--- src/rtl/muldiv_unit.sv ---
// Iterative multiply/divide unit owning the HI/LO registers.
// Shift-add multiply and restoring divide on magnitudes, with the sign fixed up in a final cycle.
module muldiv_unit #(
  parameter int W    = 32,
  parameter int ITER = 32
) (
  input  logic         clk,
  input  logic         rst_n,
  input  logic         start,
  input  logic [1:0]   op,
  input  logic [W-1:0] a,
  input  logic [W-1:0] b,
  input  logic         hi_we,
  input  logic         lo_we,
  input  logic [W-1:0] wdata,
  output logic         busy,
  output logic         done,
  output logic [W-1:0] hi,
  output logic [W-1:0] lo
);

  localparam int CW = (ITER > 1) ? $clog2(ITER) : 1;

  typedef enum logic [1:0] {IDLE, PREP, RUN, FIX} state_t;

  state_t          state_reg, state_next;
  logic [CW-1:0]   cnt_reg;
  logic [1:0]      op_reg;
  logic [W-1:0]    a_reg, b_reg, mag_reg;
  logic [2*W-1:0]  acc_reg;
  logic            res_neg_reg, rem_neg_reg, done_reg;
  logic [W-1:0]    hi_reg, lo_reg;

  // op[1] selects divide, op[0] selects the unsigned variant
  logic            is_div, is_signed;
  logic [W-1:0]    a_mag, b_mag;
  logic [W:0]      mul_sum;
  logic            div_ge;
  logic [W-1:0]    div_sub;
  logic [2*W-1:0]  step_acc;
  logic [2*W-1:0]  prod_fix;
  logic [W-1:0]    quot_fix, rem_fix;

  assign is_div    = op_reg[1];
  assign is_signed = ~op_reg[0];

  always_comb begin
    state_next = state_reg;
    case (state_reg)
      IDLE: if (start) state_next = PREP;
      PREP: state_next = RUN;
      RUN:  if (cnt_reg == CW'(ITER - 1)) state_next = FIX;
      FIX:  state_next = IDLE;
      default: state_next = IDLE;
    endcase
  end

  always_ff @(posedge clk) begin
    if (!rst_n) state_reg <= IDLE;
    else        state_reg <= state_next;
  end

  always_comb begin
    a_mag = (is_signed && a_reg[W-1]) ? -a_reg : a_reg;
    b_mag = (is_signed && b_reg[W-1]) ? -b_reg : b_reg;

    // Multiply: acc = {partial product, remaining multiplier bits}
    mul_sum = {1'b0, acc_reg[2*W-1:W]} + (acc_reg[0] ? {1'b0, mag_reg} : '0);

    // Divide: acc = {partial remainder, dividend bits becoming quotient bits}
    div_ge  = acc_reg[2*W-1:W-1] >= {1'b0, mag_reg};
    div_sub = acc_reg[2*W-2:W-1] - mag_reg;

    if (is_div)
      step_acc = div_ge ? {div_sub, acc_reg[W-2:0], 1'b1} : {acc_reg[2*W-2:0], 1'b0};
    else
      step_acc = {mul_sum, acc_reg[W-1:1]};

    prod_fix = res_neg_reg ? -acc_reg : acc_reg;
    quot_fix = res_neg_reg ? -acc_reg[W-1:0] : acc_reg[W-1:0];
    rem_fix  = rem_neg_reg ? -acc_reg[2*W-1:W] : acc_reg[2*W-1:W];
  end

  always_ff @(posedge clk) begin
    if (!rst_n) begin
      cnt_reg     <= '0;
      op_reg      <= '0;
      a_reg       <= '0;
      b_reg       <= '0;
      mag_reg     <= '0;
      acc_reg     <= '0;
      res_neg_reg <= 1'b0;
      rem_neg_reg <= 1'b0;
      done_reg    <= 1'b0;
      hi_reg      <= '0;
      lo_reg      <= '0;
    end else begin
      done_reg <= (state_reg == FIX);
      case (state_reg)
        IDLE: begin
          if (start) begin
            op_reg <= op;
            a_reg  <= a;
            b_reg  <= b;
          end
          if (hi_we) hi_reg <= wdata;
          if (lo_we) lo_reg <= wdata;
        end
        PREP: begin
          cnt_reg     <= '0;
          res_neg_reg <= is_signed & (a_reg[W-1] ^ b_reg[W-1]);
          rem_neg_reg <= is_signed & a_reg[W-1];
          acc_reg     <= is_div ? {{W{1'b0}}, a_mag} : {{W{1'b0}}, b_mag};
          mag_reg     <= is_div ? b_mag : a_mag;
        end
        RUN: begin
          acc_reg <= step_acc;
          cnt_reg <= cnt_reg + CW'(1);
        end
        FIX: begin
          if (is_div) begin
            // Divide by zero reports the untouched dividend rather than a sign-fixed one
            if (b_reg == '0) begin
              hi_reg <= a_reg;
              lo_reg <= '1;
            end else begin
              hi_reg <= rem_fix;
              lo_reg <= quot_fix;
            end
          end else begin
            hi_reg <= prod_fix[2*W-1:W];
            lo_reg <= prod_fix[W-1:0];
          end
        end
        default: ;
      endcase
    end
  end

  assign busy = (state_reg != IDLE);
  assign done = done_reg;
  assign hi   = hi_reg;
  assign lo   = lo_reg;

endmodule
--- config.mk ---
export PLATFORM = asap7
export DESIGN_NAME = muldiv_unit
export DESIGN_NICKNAME = d
export VERILOG_FILES = /design/src/rtl/muldiv_unit.sv
export SDC_FILE = /design/constraint.sdc
export NUM_CORES = 1
export LEC_CHECK = 0
export BUFFER_PORTS_ARGS = -buffer_cell BUFx2_ASAP7_75t_R
export CELL_PAD_IN_SITES_DETAIL_PLACEMENT = 2
export CELL_PAD_IN_SITES_GLOBAL_PLACEMENT = 2
export CORE_MARGIN = 1.5
export CORE_UTILIZATION = 40
export CORNER = WC
export CTS_CLUSTER_SIZE = 20
export DETAILED_ROUTE_END_ITERATION = 10
export PLACE_DENSITY = 0.84
export SETUP_SLACK_MARGIN = 40.0
export SKIP_CTS_REPAIR_TIMING = 1
export SYNTH_ARGS = -nofsm -noshare
export SYNTH_HDL_FRONTEND = slang
export SYNTH_SLANG_ARGS = --single-unit
--- constraint.sdc ---
# times in ps, capacitances in fF
create_clock -name clk -period 1160 [get_ports clk]
set_input_delay 232 -clock clk [delete_from_list [all_inputs] [get_ports clk]]
set_output_delay 232 -clock clk [all_outputs]
set_load 1 [all_outputs]
# After elaboration in Yosys (flattened, before gate mapping)
# Cells that the tools add are included.
# W data, S select, Z words.
[totals]
n_memories = 0
out_inout_bits = 66
in_bits = 103
wordCells = 67
romBits = 0
latch_bits = 0
ff_bits = 236
mem_bits_rw = 0
[op_classes]
muxes = 23
reduce_logical = 11
order_cmp = 1
shift = 0
n_eq_ne = 8
div = 0
bitwise = 4
n_addsub = 8
mul = 0
[ops]
columns = ["op", "count"]
rows = [
  ["$mux W32", 13],
  ["$mux W64", 3],
  ["$neg A32 Y32", 4],
  ["$pmux W32 S2", 2],
  ["$pmux W64 S2", 1],
  ["$neg A64 Y64", 1],
  ["$add A32 B32 Y33", 1],
  ["$ge A33 B32 Y1", 1],
  ["$logic_not A32 Y1", 1],
  ["$sub A32 B32 Y32", 1],
  ["$pmux W5 S2", 1],
  ["$ne A2 B2 Y1 const B", 4],
  ["$pmux W2 S4", 1],
  ["$reduce_and A2 Y1", 4],
  ["$reduce_bool A2 Y1", 3],
  ["$add A5 B1 Y5 const B", 1],
  ["$eq A5 B5 Y1 const B", 1],
  ["$eq A2 B2 Y1 const B", 2],
  ["$mux W2", 2],
  ["$and A1 B1 Y1", 2],
  ["$eq A2 B1 Y1 const B", 1],
  ["$logic_and A1 B1 Y1", 2],
  ["$logic_not A2 Y1", 1],
  ["$not A1 Y1", 1],
  ["$xor A1 B1 Y1", 1],
]

# Logic depth before layout (Yosys ltp)
# Gate-level depths: netlist of run 1.
[logic_depth]
word_depth = 5
mapped_depth = 19
ltp_nobuf = 12

# Least setup slack after synthesis of run 1
# Ideal clock, no wire load.
[synth_timing]
path_kind = "reg-to-reg"
startpoint = "register acc_reg[0]"
endpoint = "register acc_reg[61]"
setup_ps = 27.6
path_buffers = 7
period_less_slack_ps = 870.5
arrival_time_ps = 843.0
stages_incl_launch_ff = 20
required_time_ps = 1132.4
path_slack_ps = 289.5
path_cell_list = "DFFHQNx1 > BUFx3 > BUFx3 > BUFx3 > BUFx2 > BUFx2 > BUFx2 > OR2x2 > FAx1 > INVx1 > AO21x1 > AO221x1 > AO31x2 > AOI21x1 > AOI211x1 > OA222x2 > XOR2x2 > NAND2x1 > AO32x1 > BUFx2"
[synth_via]
elab_chain_len = 4
[synth_rtl]
columns = ["item", "line_no", "text"]
rows = [
  ["start: declaration", "30", "logic [2*W-1:0] acc_reg;"],
  ["start signal: assignment", "113", "acc_reg <= is_div ? {{W{1'b0}}, a_mag} : {{W{1'b0}}, b_mag};"],
  ["start signal: assignment", "117", "acc_reg <= step_acc;"],
  ["$mux W32", "68", "mul_sum = {1'b0, acc_reg[2*W-1:W]} + (acc_reg[0] ? {1'b0, mag_reg} : '0);"],
  ["$add A32 B32 Y33", "68", ""],
  ["$mux W64", "74", "if (is_div)"],
  ["$pmux W64 S2", "99", "case (state_reg)"],
]
# No other way between the ends.
# A chain may end at the register's enable or synchronous reset.

# Worst setup path after layout of run 1
[layout_timing]
startpoint = "register acc_reg[32]"
endpoint = "register acc_reg[63]"
[layout_via]
elab_chain_len = 4
word_cells_on_any_way = 6
cone_classes = "add/sub: 2; order compare: 1; mux: 3"
[layout_rtl]
columns = ["item", "line_no", "text"]
rows = [
  ["$sub A32 B32 Y32 or $ge A33 B32 Y1 (tied branches)", "72, 71", ""],
  ["$mux W64", "75", "step_acc = div_ge ? {div_sub, acc_reg[W-2:0], 1'b1} : {acc_reg[2*W-2:0], 1'b0};"],
  ["$mux W64 (*)", "74", ""],
  ["$pmux W64 S2 (*)", "99", ""],
]
# Mark *: on every way between the ends. The rest lies on a longest branch, timed or not.

==> results of run 1 <==
cell type report:
| type | count | share of cell area, % |
|---|---|---|
| multi-input cells | 2128 | 68.7 |
| flip-flops and latches | 236 | 20.1 |
| repair buffers | 221 | 4.84 |
| well taps | 268 | 2.28 |
| inverters | 172 | 2.23 |
| clock buffers | 23 | 1.63 |
| clock inverters | 7 | 0.221 |
final timing paths:
kind                from          end  slack [ps]  cells past startpoint
max          acc_reg[32]  acc_reg[63]         217                     11
min               hi[10]       hi[10]          96                      1
max reg2reg  acc_reg[32]  acc_reg[63]         217                     11
min reg2reg       hi[10]       hi[10]          96                      1
per-layer routing:
| metal | vias to the layer above | global-route usage (%) |
|---|---|---|
| M5 | 0 | 2.43 |
| M1 | 9854 | - |
| M3 | 1985 | 26.3 |
| M4 | 215 | 3.97 |
| M2 | 16295 | 30.2 |
| M7 | - | 0 |
| M6 | 0 | 0 |
worst max-delay path, delay by kind of cell, from the launching register on:
kind	cells	cell delay, ps
simple gates	8	546
flops	1	161
buf+inv	2	158
compound gates	1	41
through the flow:
step	hold slack (ps)	setup WS (ps)	area, µm²	utilization (%)
4_1_cts	96.0	244	343	40.8
3_5_place_dp	95.7	247	337	40.1
5_1_grt	101	206	343	40.8
3_3_place_gp	94.8	268	337	40.1
2_1_floorplan	82.5	289	340	-
6_report	96.0	217	343	40.8
cell families after synthesis:
family / share of synthesized area, %
compound gates: 30.3
flops: 20.3
xor+xnor: 12.9
simple gates: 24.6
buf+inv: 10.3
fa+ha+maj: 1.59
cells in the final DEF, fill, tap and decap left out, drive strengths merged, types with 15 or more instances in the layout:
master / Yosys / routed
AND3: 131 / 131
AOI211: 25 / 25
OA211: 198 / 198
INV: 172 / 179
AOI21: 41 / 41
OR4: 22 / 22
AND5: 21 / 21
OA21: 126 / 126
AO22: 25 / 25
AO221: 35 / 35
DFFHQN: 236 / 236
XNOR2: 224 / 224
AND4: 60 / 60
OR3: 84 / 84
AND2: 220 / 220
OR2: 85 / 85
NOR2: 101 / 101
AO21: 315 / 315
MAJ: 38 / 38
OAI22: 15 / 15
BUF: 362 / 244
XOR2: 49 / 49
AO32: 37 / 37
NAND2: 153 / 153
OAI21: 37 / 37
where the power goes:
group	leakage, nW	internal (W)	switching, W
clock	131	0.0000811	0.0000784
sequential	642	0.000212	0.0000283
combinational	3910	0.000135	0.000137
==> metrics.cfg, run 1 <==
[finish]
drive_gt1_share_pct = 45.3
nets = 2881
largest_reg_flops = 64
nFillCells = 5229
syn2layout_area_growth_pct = 1.00
antenna_cells = 0
regArea_um2 = 68.9
multi_input_area_um2 = 236
stdcell_count = 3055

[worst_setup_path]
cp_data_arrival_time_ps = 1045
critPathMaxStageDelay_ps = 161
cpMaxStageDelayCell = DFFHQNx1
startpoint_type = register
crit_chain = INVx1 -> NAND2x1 -> AND5x1 -> AND5x1 -> AND4x1 -> OR3x1 -> OR3x1 -> BUFx2 -> AND2x2 -> AND3x1 -> OA31x2
crit_type = register to register
endpoint_kind = register
crit_fanout = 15
critPathRequiredTime_ps = 1262

[floorplan]
initial_utilization_pct = 40.4
coreArea_um2 = 841
die_w_um = 32.1
die-area_mm2 = 0.00103
die_h_um = 32.1
top_level_ports = 169
placementRows = 107

[synthesis]
ys_warn_count = 1
yosysTopAreaCellShare_pct = 20.3
ys_seq_area_share_pct = 20.3
synth_area_um2 = 340
ys.flop_type = DFFHQNx1
ys_ff_latch = 236
ys_types = 56
synth_top_area_cell = DFFHQNx1
synth.area.top_cells = DFFHQNx1 20%, XNOR2x2 10%, AO21x1 8.1%
syn_inst = 2898
yosysMostFrequentCell = BUFx2
syn_area_per_cell_um2 = 0.117
syn_nets = 3003
synthArstFlopShare_pct = 0
netlist_top_cells_count = 323 x BUFx2, 315 x AO21x1, 236 x DFFHQNx1, 219 x XNOR2x2, 217 x AND2x2

[clock_network]
clock_latency_ps = 132
cts.clk_slew.worst_paths_ps = 24
cts_root_buffer = BUFx8
cts.path.max_buffers = 3
cts_inserted_buffers = 17
cts_tree = built
clock-sinks = 236
cts_max_level = 1

[placement]
io_buffer_count = 168
hpwl_um = 9090
gp_congestion = 0.654
dpl.cell_count = 3025

[power]
leakage_nw = 4680
p_total_w = 0.000677
ir_worst_vdd_mv = 0.972
p_per_area_mw_per_mm2 = 1970

[global_route]
grt_usage_pct = 13.0
gr-total-overflow = 0
grt_max_degree = 93
grt_pass1_wl_um = 16600
grt_pass1_vias = 25199

[outcome]
status = completed

[sta]
finalCritPeriodShare_pct = 81.3
fin_skew_ps = 15.1
maxSlewViolCount = 0
setup_violations = 0
period_needed_ps = 943
rsz0062_at_grt = no
final_hold_viol_count = 0
fmax_mhz = 1060
tns_ps = 0
slew_headroom_pct = 11.0
worst_slew_pin_slew_ps = 285

[route]
routed.top_layer = M5
remaining_drc_errors = 0
viasPerCell = 9.28
detail_route.wl_per_cell_um = 3.85
dr.pass1.iters = 5
routed-via-count = 28349
ant_nets = 0
dr.first_iter.drc_count = 831
wl_m2_um = 4460
wl_um = 11800
m3_length_um = 5620
m4_length_um = 1350

[min_path]
hp-class = register to register

[job]
drv_cap = 0

No activity file was read; power rests on OpenSTA's default activity.
==> run 2: changes to the inputs <==
- CORE_UTILIZATION: 40 -> 36
- PLACE_DENSITY: 0.84 -> 0.8
- clock period: 1160 -> 811 ps (I/O delays scaled with it)
==> run 2 against run 1 <==
Effect of this change:
- sequential power rose by 39%
- final cell count rose by 3.1%
- core utilization fell by 3.3 points
- maximum frequency rose by 26%
- flip-flop and latch count did not move
- sequential share of layout area fell by 0.45 points
- via count rose by 0.95%
- critical path depth fell by 2
- register-to-register slack got worse by 150 ps
- die area rose by 10%
==> metrics.cfg, run 2 (synthesis results as in run 1) <==
[outcome]
status = completed  ; unchanged

[power]
ir_worst_vdd_mv = 1.58  ; was 0.972 mV
pwr-share-clk_pct = 25.3  ; was 23.6%
p_per_area_mw_per_mm2 = 2830  ; was 1970 mW/mm²
pwr-share-comb_pct = 40.8  ; about the same
p_seq_share_pct = 33.8  ; was 35.6%
p_switching_w = 0.000344  ; was 0.000244 W
sw_frac_of_total_pct = 34.6  ; was 36.0%
leakage_nw = 4850  ; was 4680 nW
p_int_w = 0.000645  ; was 0.000428 W

[global_route]
grtUsagem4_pct = 3.99  ; was 3.97%
grt_usage_pct = 11.9  ; was 13.0%
grt_pass1_vias = 25557  ; was 25199
grt.m3_usage_pct = 23.5  ; was 26.3%
grt_pass1_wl_um = 16700  ; was 16600 µm
grt_max_degree = 94  ; was 93
use_m2_pct = 28.0  ; was 30.2%
grt_busiest_layer = M2  ; unchanged
gr-total-overflow = 0  ; unchanged

[worst_setup_path]
cpMaxStageDelayCell = DFFHQNx1  ; unchanged
crit_type = register to register  ; unchanged
crit_buf_inv = 1  ; was 2
worst-path-stages = 9  ; was 11
endpoint_kind = register  ; unchanged
critPathRequiredTime_ps = 912  ; was 1262 ps
critPathMaxStageDelay_ps = 105  ; was 161 ps
cp_data_arrival_time_ps = 849  ; was 1045 ps
startpoint_type = register  ; unchanged
reg2reg_to = lo[2]  ; was acc_reg[63]
crit_family = simple AND/OR/NAND/NOR gates  ; unchanged
crit_chain = AND4x2 -> AND4x2 -> AND4x1 -> AND4x2 -> AND3x2 -> OR2x2 -> BUFx2 -> OA211x2 -> OA21x2  ; was INVx1 -> NAND2x1 -> AND5x1 -> AND5x1 -> AND4x1 -> OR3x1 -> OR3x1 -> BUFx2 -> AND2x2 -> AND3x1 -> OA31x2
reg2reg_slack_ps = 63  ; was 217 ps
crit_fanout = 20  ; was 15
crit_top_cell = AND4x2
startpoint = b_reg[1]  ; was acc_reg[32]
reg2reg_from = b_reg[1]  ; was acc_reg[32]
ff2ff_path_depth = 9  ; was 11
endpoint = lo[2]  ; was acc_reg[63]

[finish]
drive_gt1_share_pct = 46.8  ; was 45.3%
fin_area_um2 = 351  ; was 343 µm²
largest_reg_flops = 64  ; unchanged
nets = 2963  ; was 2881
nFillCells = 5649  ; was 5229
final_common_cell = AO21x1  ; unchanged
layout_common_cells = 315 x AO21x1, 284 x BUFx2, 231 x DFFHQNx1  ; was 315 x AO21x1, 231 x DFFHQNx1, 219 x XNOR2x2
syn2layout_area_growth_pct = 3.31  ; was 1.00%
fin_util_pct = 37.5  ; was 40.8%
antenna_cells = 0  ; unchanged

[floorplan]
placementRows = 113  ; was 107
die_w_um = 33.7  ; was 32.1 µm
initial_utilization_pct = 36.3  ; was 40.4%
die_h_um = 33.7  ; was 32.1 µm
top_level_ports = 169  ; unchanged
die-area_mm2 = 0.00114  ; was 0.00103 mm²
coreArea_um2 = 936  ; was 841 µm²

[route]
routed-via-count = 28619  ; was 28349
detail_route.wl_per_cell_um = 3.76  ; was 3.85 µm
ant_nets = 0  ; unchanged
wl_um = 11800  ; about the same
dr.first_iter.drc_count = 762  ; was 831
viasPerCell = 9.09  ; was 9.28
dr.pass1.iters = 6  ; was 5
remaining_drc_errors = 0  ; unchanged

[clock_network]
cts.path.max_buffers = 3  ; unchanged
cts_tree = built  ; unchanged
cts_max_level = 1  ; unchanged
clock-sinks = 236  ; unchanged
cts_inserted_buffers = 17  ; unchanged
cts_root_buffer = BUFx8  ; unchanged
cts.clk_slew.worst_paths_ps = 25  ; was 24 ps
clock_latency_ps = 128  ; was 132 ps

[sta]
rsz0062_at_grt = no  ; unchanged
finalCritPeriodShare_pct = 92.3  ; was 81.3%
final_hold_viol_count = 0  ; unchanged
fin_skew_ps = 12.6  ; was 15.1 ps
period_needed_ps = 748  ; was 943 ps
fmax_mhz = 1340  ; was 1060 MHz
worst_slew_pin_slew_ps = 270  ; was 285 ps
tns_ps = 0  ; unchanged
slew_headroom_pct = 15.7  ; was 11.0%
setup_violations = 0  ; unchanged
maxSlewViolCount = 0  ; unchanged

[placement]
hpwl_um = 9290  ; was 9090 µm
io_buffer_count = 168  ; unchanged
dpl-instance-area_um2 = 344  ; was 337 µm²
gp_congestion = 0.645  ; was 0.654

[job]
drv_cap = 0  ; unchanged

[min_path]
hp-class = input pin to register  ; was register to register

[run 2: power by group through the flow]
stage          clock network [W]  logic (W)  registers, W
2_1_floorplan                  0   0.000350      0.000330
4_1_cts                 0.000252   0.000401      0.000335
6_report                0.000252   0.000406      0.000336
3_3_place_gp                   0   0.000394      0.000343
5_1_grt                 0.000261   0.000418      0.000337
3_5_place_dp                   0   0.000399      0.000344
[run 2: final cells by class]
| type | count | area [µm²] | share of cell area [%] |
|---|---|---|---|
| Inverter | 172 | 7.65 | 2.18 |
| Clock inverter | 2 | 0.175 | 0.0499 |
| Clock buffer | 26 | 7.07 | 2.01 |
| Multi-Input combinational cell | 2128 | 236 | 67.2 |
| Timing Repair Buffer | 303 | 23.1 | 6.58 |
| Sequential cell | 236 | 68.9 | 19.6 |
| Tap cell | 283 | 8.25 | 2.35 |
[run 2: stage by stage]
stage,hold WS (ps),std cells,power [W],setup slack [ps]
4_1_cts,77.9,3150,0.000989,72.3
2_1_floorplan,82.5,2898,0.000680,25.1
3_3_place_gp,100,3122,0.000737,94.1
5_1_grt,75.9,3150,0.00102,49.9
3_5_place_dp,101,3122,0.000743,78.9
6_report,81.8,3150,0.000994,62.6
[run 2: worst min path at each step]
stage | start | end | cells after the start
after detailed placement | hi[15] | hi[15] | 2
after floorplan | hi[10] | hi[10] | 1
final | a[28] | a_reg[28] | 2
after global placement | hi[15] | hi[15] | 2
after CTS | b[18] | b_reg[18] | 2
after global routing | a[26] | a_reg[26] | 2
[run 2: worst register-to-register path, stage delays in order, from the launching register on]
cell and delay, ps:
DFFHQNx1 105, AND4x2 77, AND4x2 64, AND4x1 68, AND4x2 81, AND3x2 79
OR2x2 70, BUFx2 79, OA211x2 66, OA21x2 32
[run 2: layer usage]
| layer | share of wire (%) | wire, µm | vias to the layer above |
|---|---|---|---|
| M3 | 47 | 5540 | 1991 |
| M1 | - | - | 10016 |
| M7 | 0 | 0 | - |
| M5 | 2.9 | 342 | 2 |
| M4 | 11 | 1360 | 208 |
| M6 | 0 | 0 | 0 |
| M2 | 39 | 4600 | 16402 |
==> run 3: changes to the inputs <==
- CORE_UTILIZATION: 36 -> 43
- PLACE_DENSITY: 0.8 -> 0.89
- REMOVE_ABC_BUFFERS: default -> 1
- clock period: 811 -> 870 ps (I/O delays scaled with it)
==> run 3 against run 2 <==
Effect of this change:
- worst hold slack improved by 7.2 ps
- die area decreased by 15%
- critical endpoint is now acc_reg[59]
- combinational power decreased by 8.9%
- maximum frequency decreased by 4.5%
- register-to-register slack improved by 24 ps
==> metrics.cfg, run 3 (synthesis results as in run 1) <==
[outcome]
status = completed  ; unchanged

[sta]
maxSlewViolCount = 0  ; unchanged
layout_setup_ws_ps = 86.4  ; was 62.6 ps
rsz0062_at_grt = no  ; unchanged
setup_violations = 0  ; unchanged
finalCritPeriodShare_pct = 90.1  ; was 92.3%
slew_headroom_pct = 14.2  ; was 15.7%
fmax_mhz = 1280  ; was 1340 MHz
worst_slew_pin_slew_ps = 274  ; was 270 ps
period_needed_ps = 784  ; was 748 ps
final_hold_viol_count = 0  ; unchanged
fin_hold_ws_ps = 89.0  ; was 81.8 ps
fin_skew_ps = 12.2  ; was 12.6 ps
tns_ps = 0  ; unchanged

[clock_network]
cts_max_level = 1  ; unchanged
cts.clk_slew.worst_paths_ps = 24  ; was 25 ps
cts_tree = built  ; unchanged
cts_root_buffer = BUFx8  ; unchanged
cts.path.max_buffers = 3  ; unchanged
clock_latency_ps = 127  ; was 128 ps
cts_inserted_buffers = 17  ; unchanged
clock-sinks = 236  ; unchanged

[global_route]
grt_usage_pct = 13.8  ; was 11.9%
grt_max_degree = 76  ; was 94
gr-total-overflow = 0  ; unchanged
grt_pass1_vias = 26195  ; was 25557
grt_pass1_wl_um = 16600  ; was 16700 µm

[power]
p_per_area_mw_per_mm2 = 2600  ; was 2830 mW/mm²
ir_worst_vdd_mv = 1.18  ; was 1.58 mV
leakage_nw = 4770  ; was 4850 nW

[finish]
stdcell_count = 3090  ; was 3150
antenna_cells = 0  ; unchanged
nets = 2929  ; was 2963
largest_reg_flops = 64  ; unchanged
fin_util_pct = 44.4  ; was 37.5%
syn2layout_area_growth_pct = 2.06  ; was 3.31%
drive_gt1_share_pct = 46.2  ; was 46.8%
final_common_cell = AO21x1  ; unchanged
layout_common_cells = 315 x AO21x1, 250 x BUFx2, 231 x DFFHQNx1  ; was 315 x AO21x1, 284 x BUFx2, 231 x DFFHQNx1
nFillCells = 4903  ; was 5649

[job]
drv_cap = 0  ; unchanged

[route]
dr.first_iter.drc_count = 757  ; was 762
m3_length_um = 5860  ; was 5540 µm
viasPerCell = 9.25  ; was 9.09
wl_m2_um = 4180  ; was 4600 µm
dr.pass1.iters = 4  ; was 6
ant_nets = 0  ; unchanged
remaining_drc_errors = 0  ; unchanged
m4_length_um = 1240  ; was 1360 µm
routed-via-count = 28582  ; was 28619
wl_um = 11600  ; was 11800 µm
detail_route.wl_per_cell_um = 3.74  ; was 3.76 µm

[floorplan]
initial_utilization_pct = 43.5  ; was 36.3%
placementRows = 103  ; was 113
coreArea_um2 = 781  ; was 936 µm²
top_level_ports = 169  ; unchanged
die-area_um2 = 968  ; was 0.00114 mm²
die_h_um = 31.1  ; was 33.7 µm
die_w_um = 31.1  ; was 33.7 µm

[worst_setup_path]
startpoint = acc_reg[32]  ; was b_reg[1]
reg2reg_slack_ps = 86  ; was 63 ps
reg2reg_from = acc_reg[32]  ; was b_reg[1]
cp_data_arrival_time_ps = 897  ; was 849 ps
endpoint_kind = register  ; unchanged
ff2ff_path_depth = 13  ; was 9
reg2reg_to = acc_reg[59]  ; was lo[2]
crit_fanout = 9  ; was 20
startpoint_type = register  ; unchanged
critPathRequiredTime_ps = 983  ; was 912 ps
crit_type = register to register  ; unchanged

[min_path]
hp-class = register to register  ; was input pin to register
hp-start = hi[10]  ; was a[28]
whs_path_depth = 1  ; was 2
min_to = hi[10]  ; was a_reg[28]

[placement]
io_buffer_count = 168  ; unchanged
dpl.cell_count = 3063  ; was 3122
hpwl_um = 8810  ; was 9290 µm
place_ws_ps = 102  ; was 78.9 ps
gp_congestion = 0.626  ; was 0.645

[run 3: worst max path at each step]
stage | cells after the start | endpoint
floorplan | 5 | hi[5]
global placement | 13 | acc_reg[61]
detailed placement | 13 | acc_reg[61]
CTS | 13 | acc_reg[61]
global route | 13 | acc_reg[61]
finish | 13 | acc_reg[59]
[run 3: layout make-up]
type,instances,area [µm²],area share [%]
multi-input combinational,2128,236,68.0
sequential,236,68.9,19.9
timing repair buffer,269,20.5,5.91
inverter,172,7.65,2.21
tap,258,7.52,2.17
clock buffer,22,5.88,1.69
clock inverter,5,0.467,0.135
[run 3: metrics by stage]
step	power, W	area (µm²)
after floorplan	0.000619	312
after global placement	0.000680	340
after detailed placement	0.000688	340
after CTS	0.000896	347
after global routing	0.000920	347
final	0.000901	347
[run 3: critical path: stages, from the launching register on]
cell and delay, ps:
DFFHQNx1 134, BUFx2 68, OR3x1 65, FAx1 58, INVx1 41, AO21x1 38
AO221x1 61, AO31x2 46, AOI211x1 24, OR3x1 58, AO31x2 43, XOR2x2 40
AO32x1 52, AO21x1 40
[run 3: where the power goes]
group	switching (W)	internal (W)	total, W
logic	0.000185	0.000182	0.000370
clock network	0.000101	0.000113	0.000214
registers	0.0000329	0.000283	0.000317
total	0.000318	0.000578	0.000901
[run 3: metal layers]
layer  share of wire [%]  global-route usage [%]  vias up
M7                     0                       0        -
M6                     0                       0        0
M5                   2.4                    2.12        2
M4                    11                    3.02      220
M3                    51                    30.0     2006
M2                    36                    31.0    16407
M1                     -                       -     9947
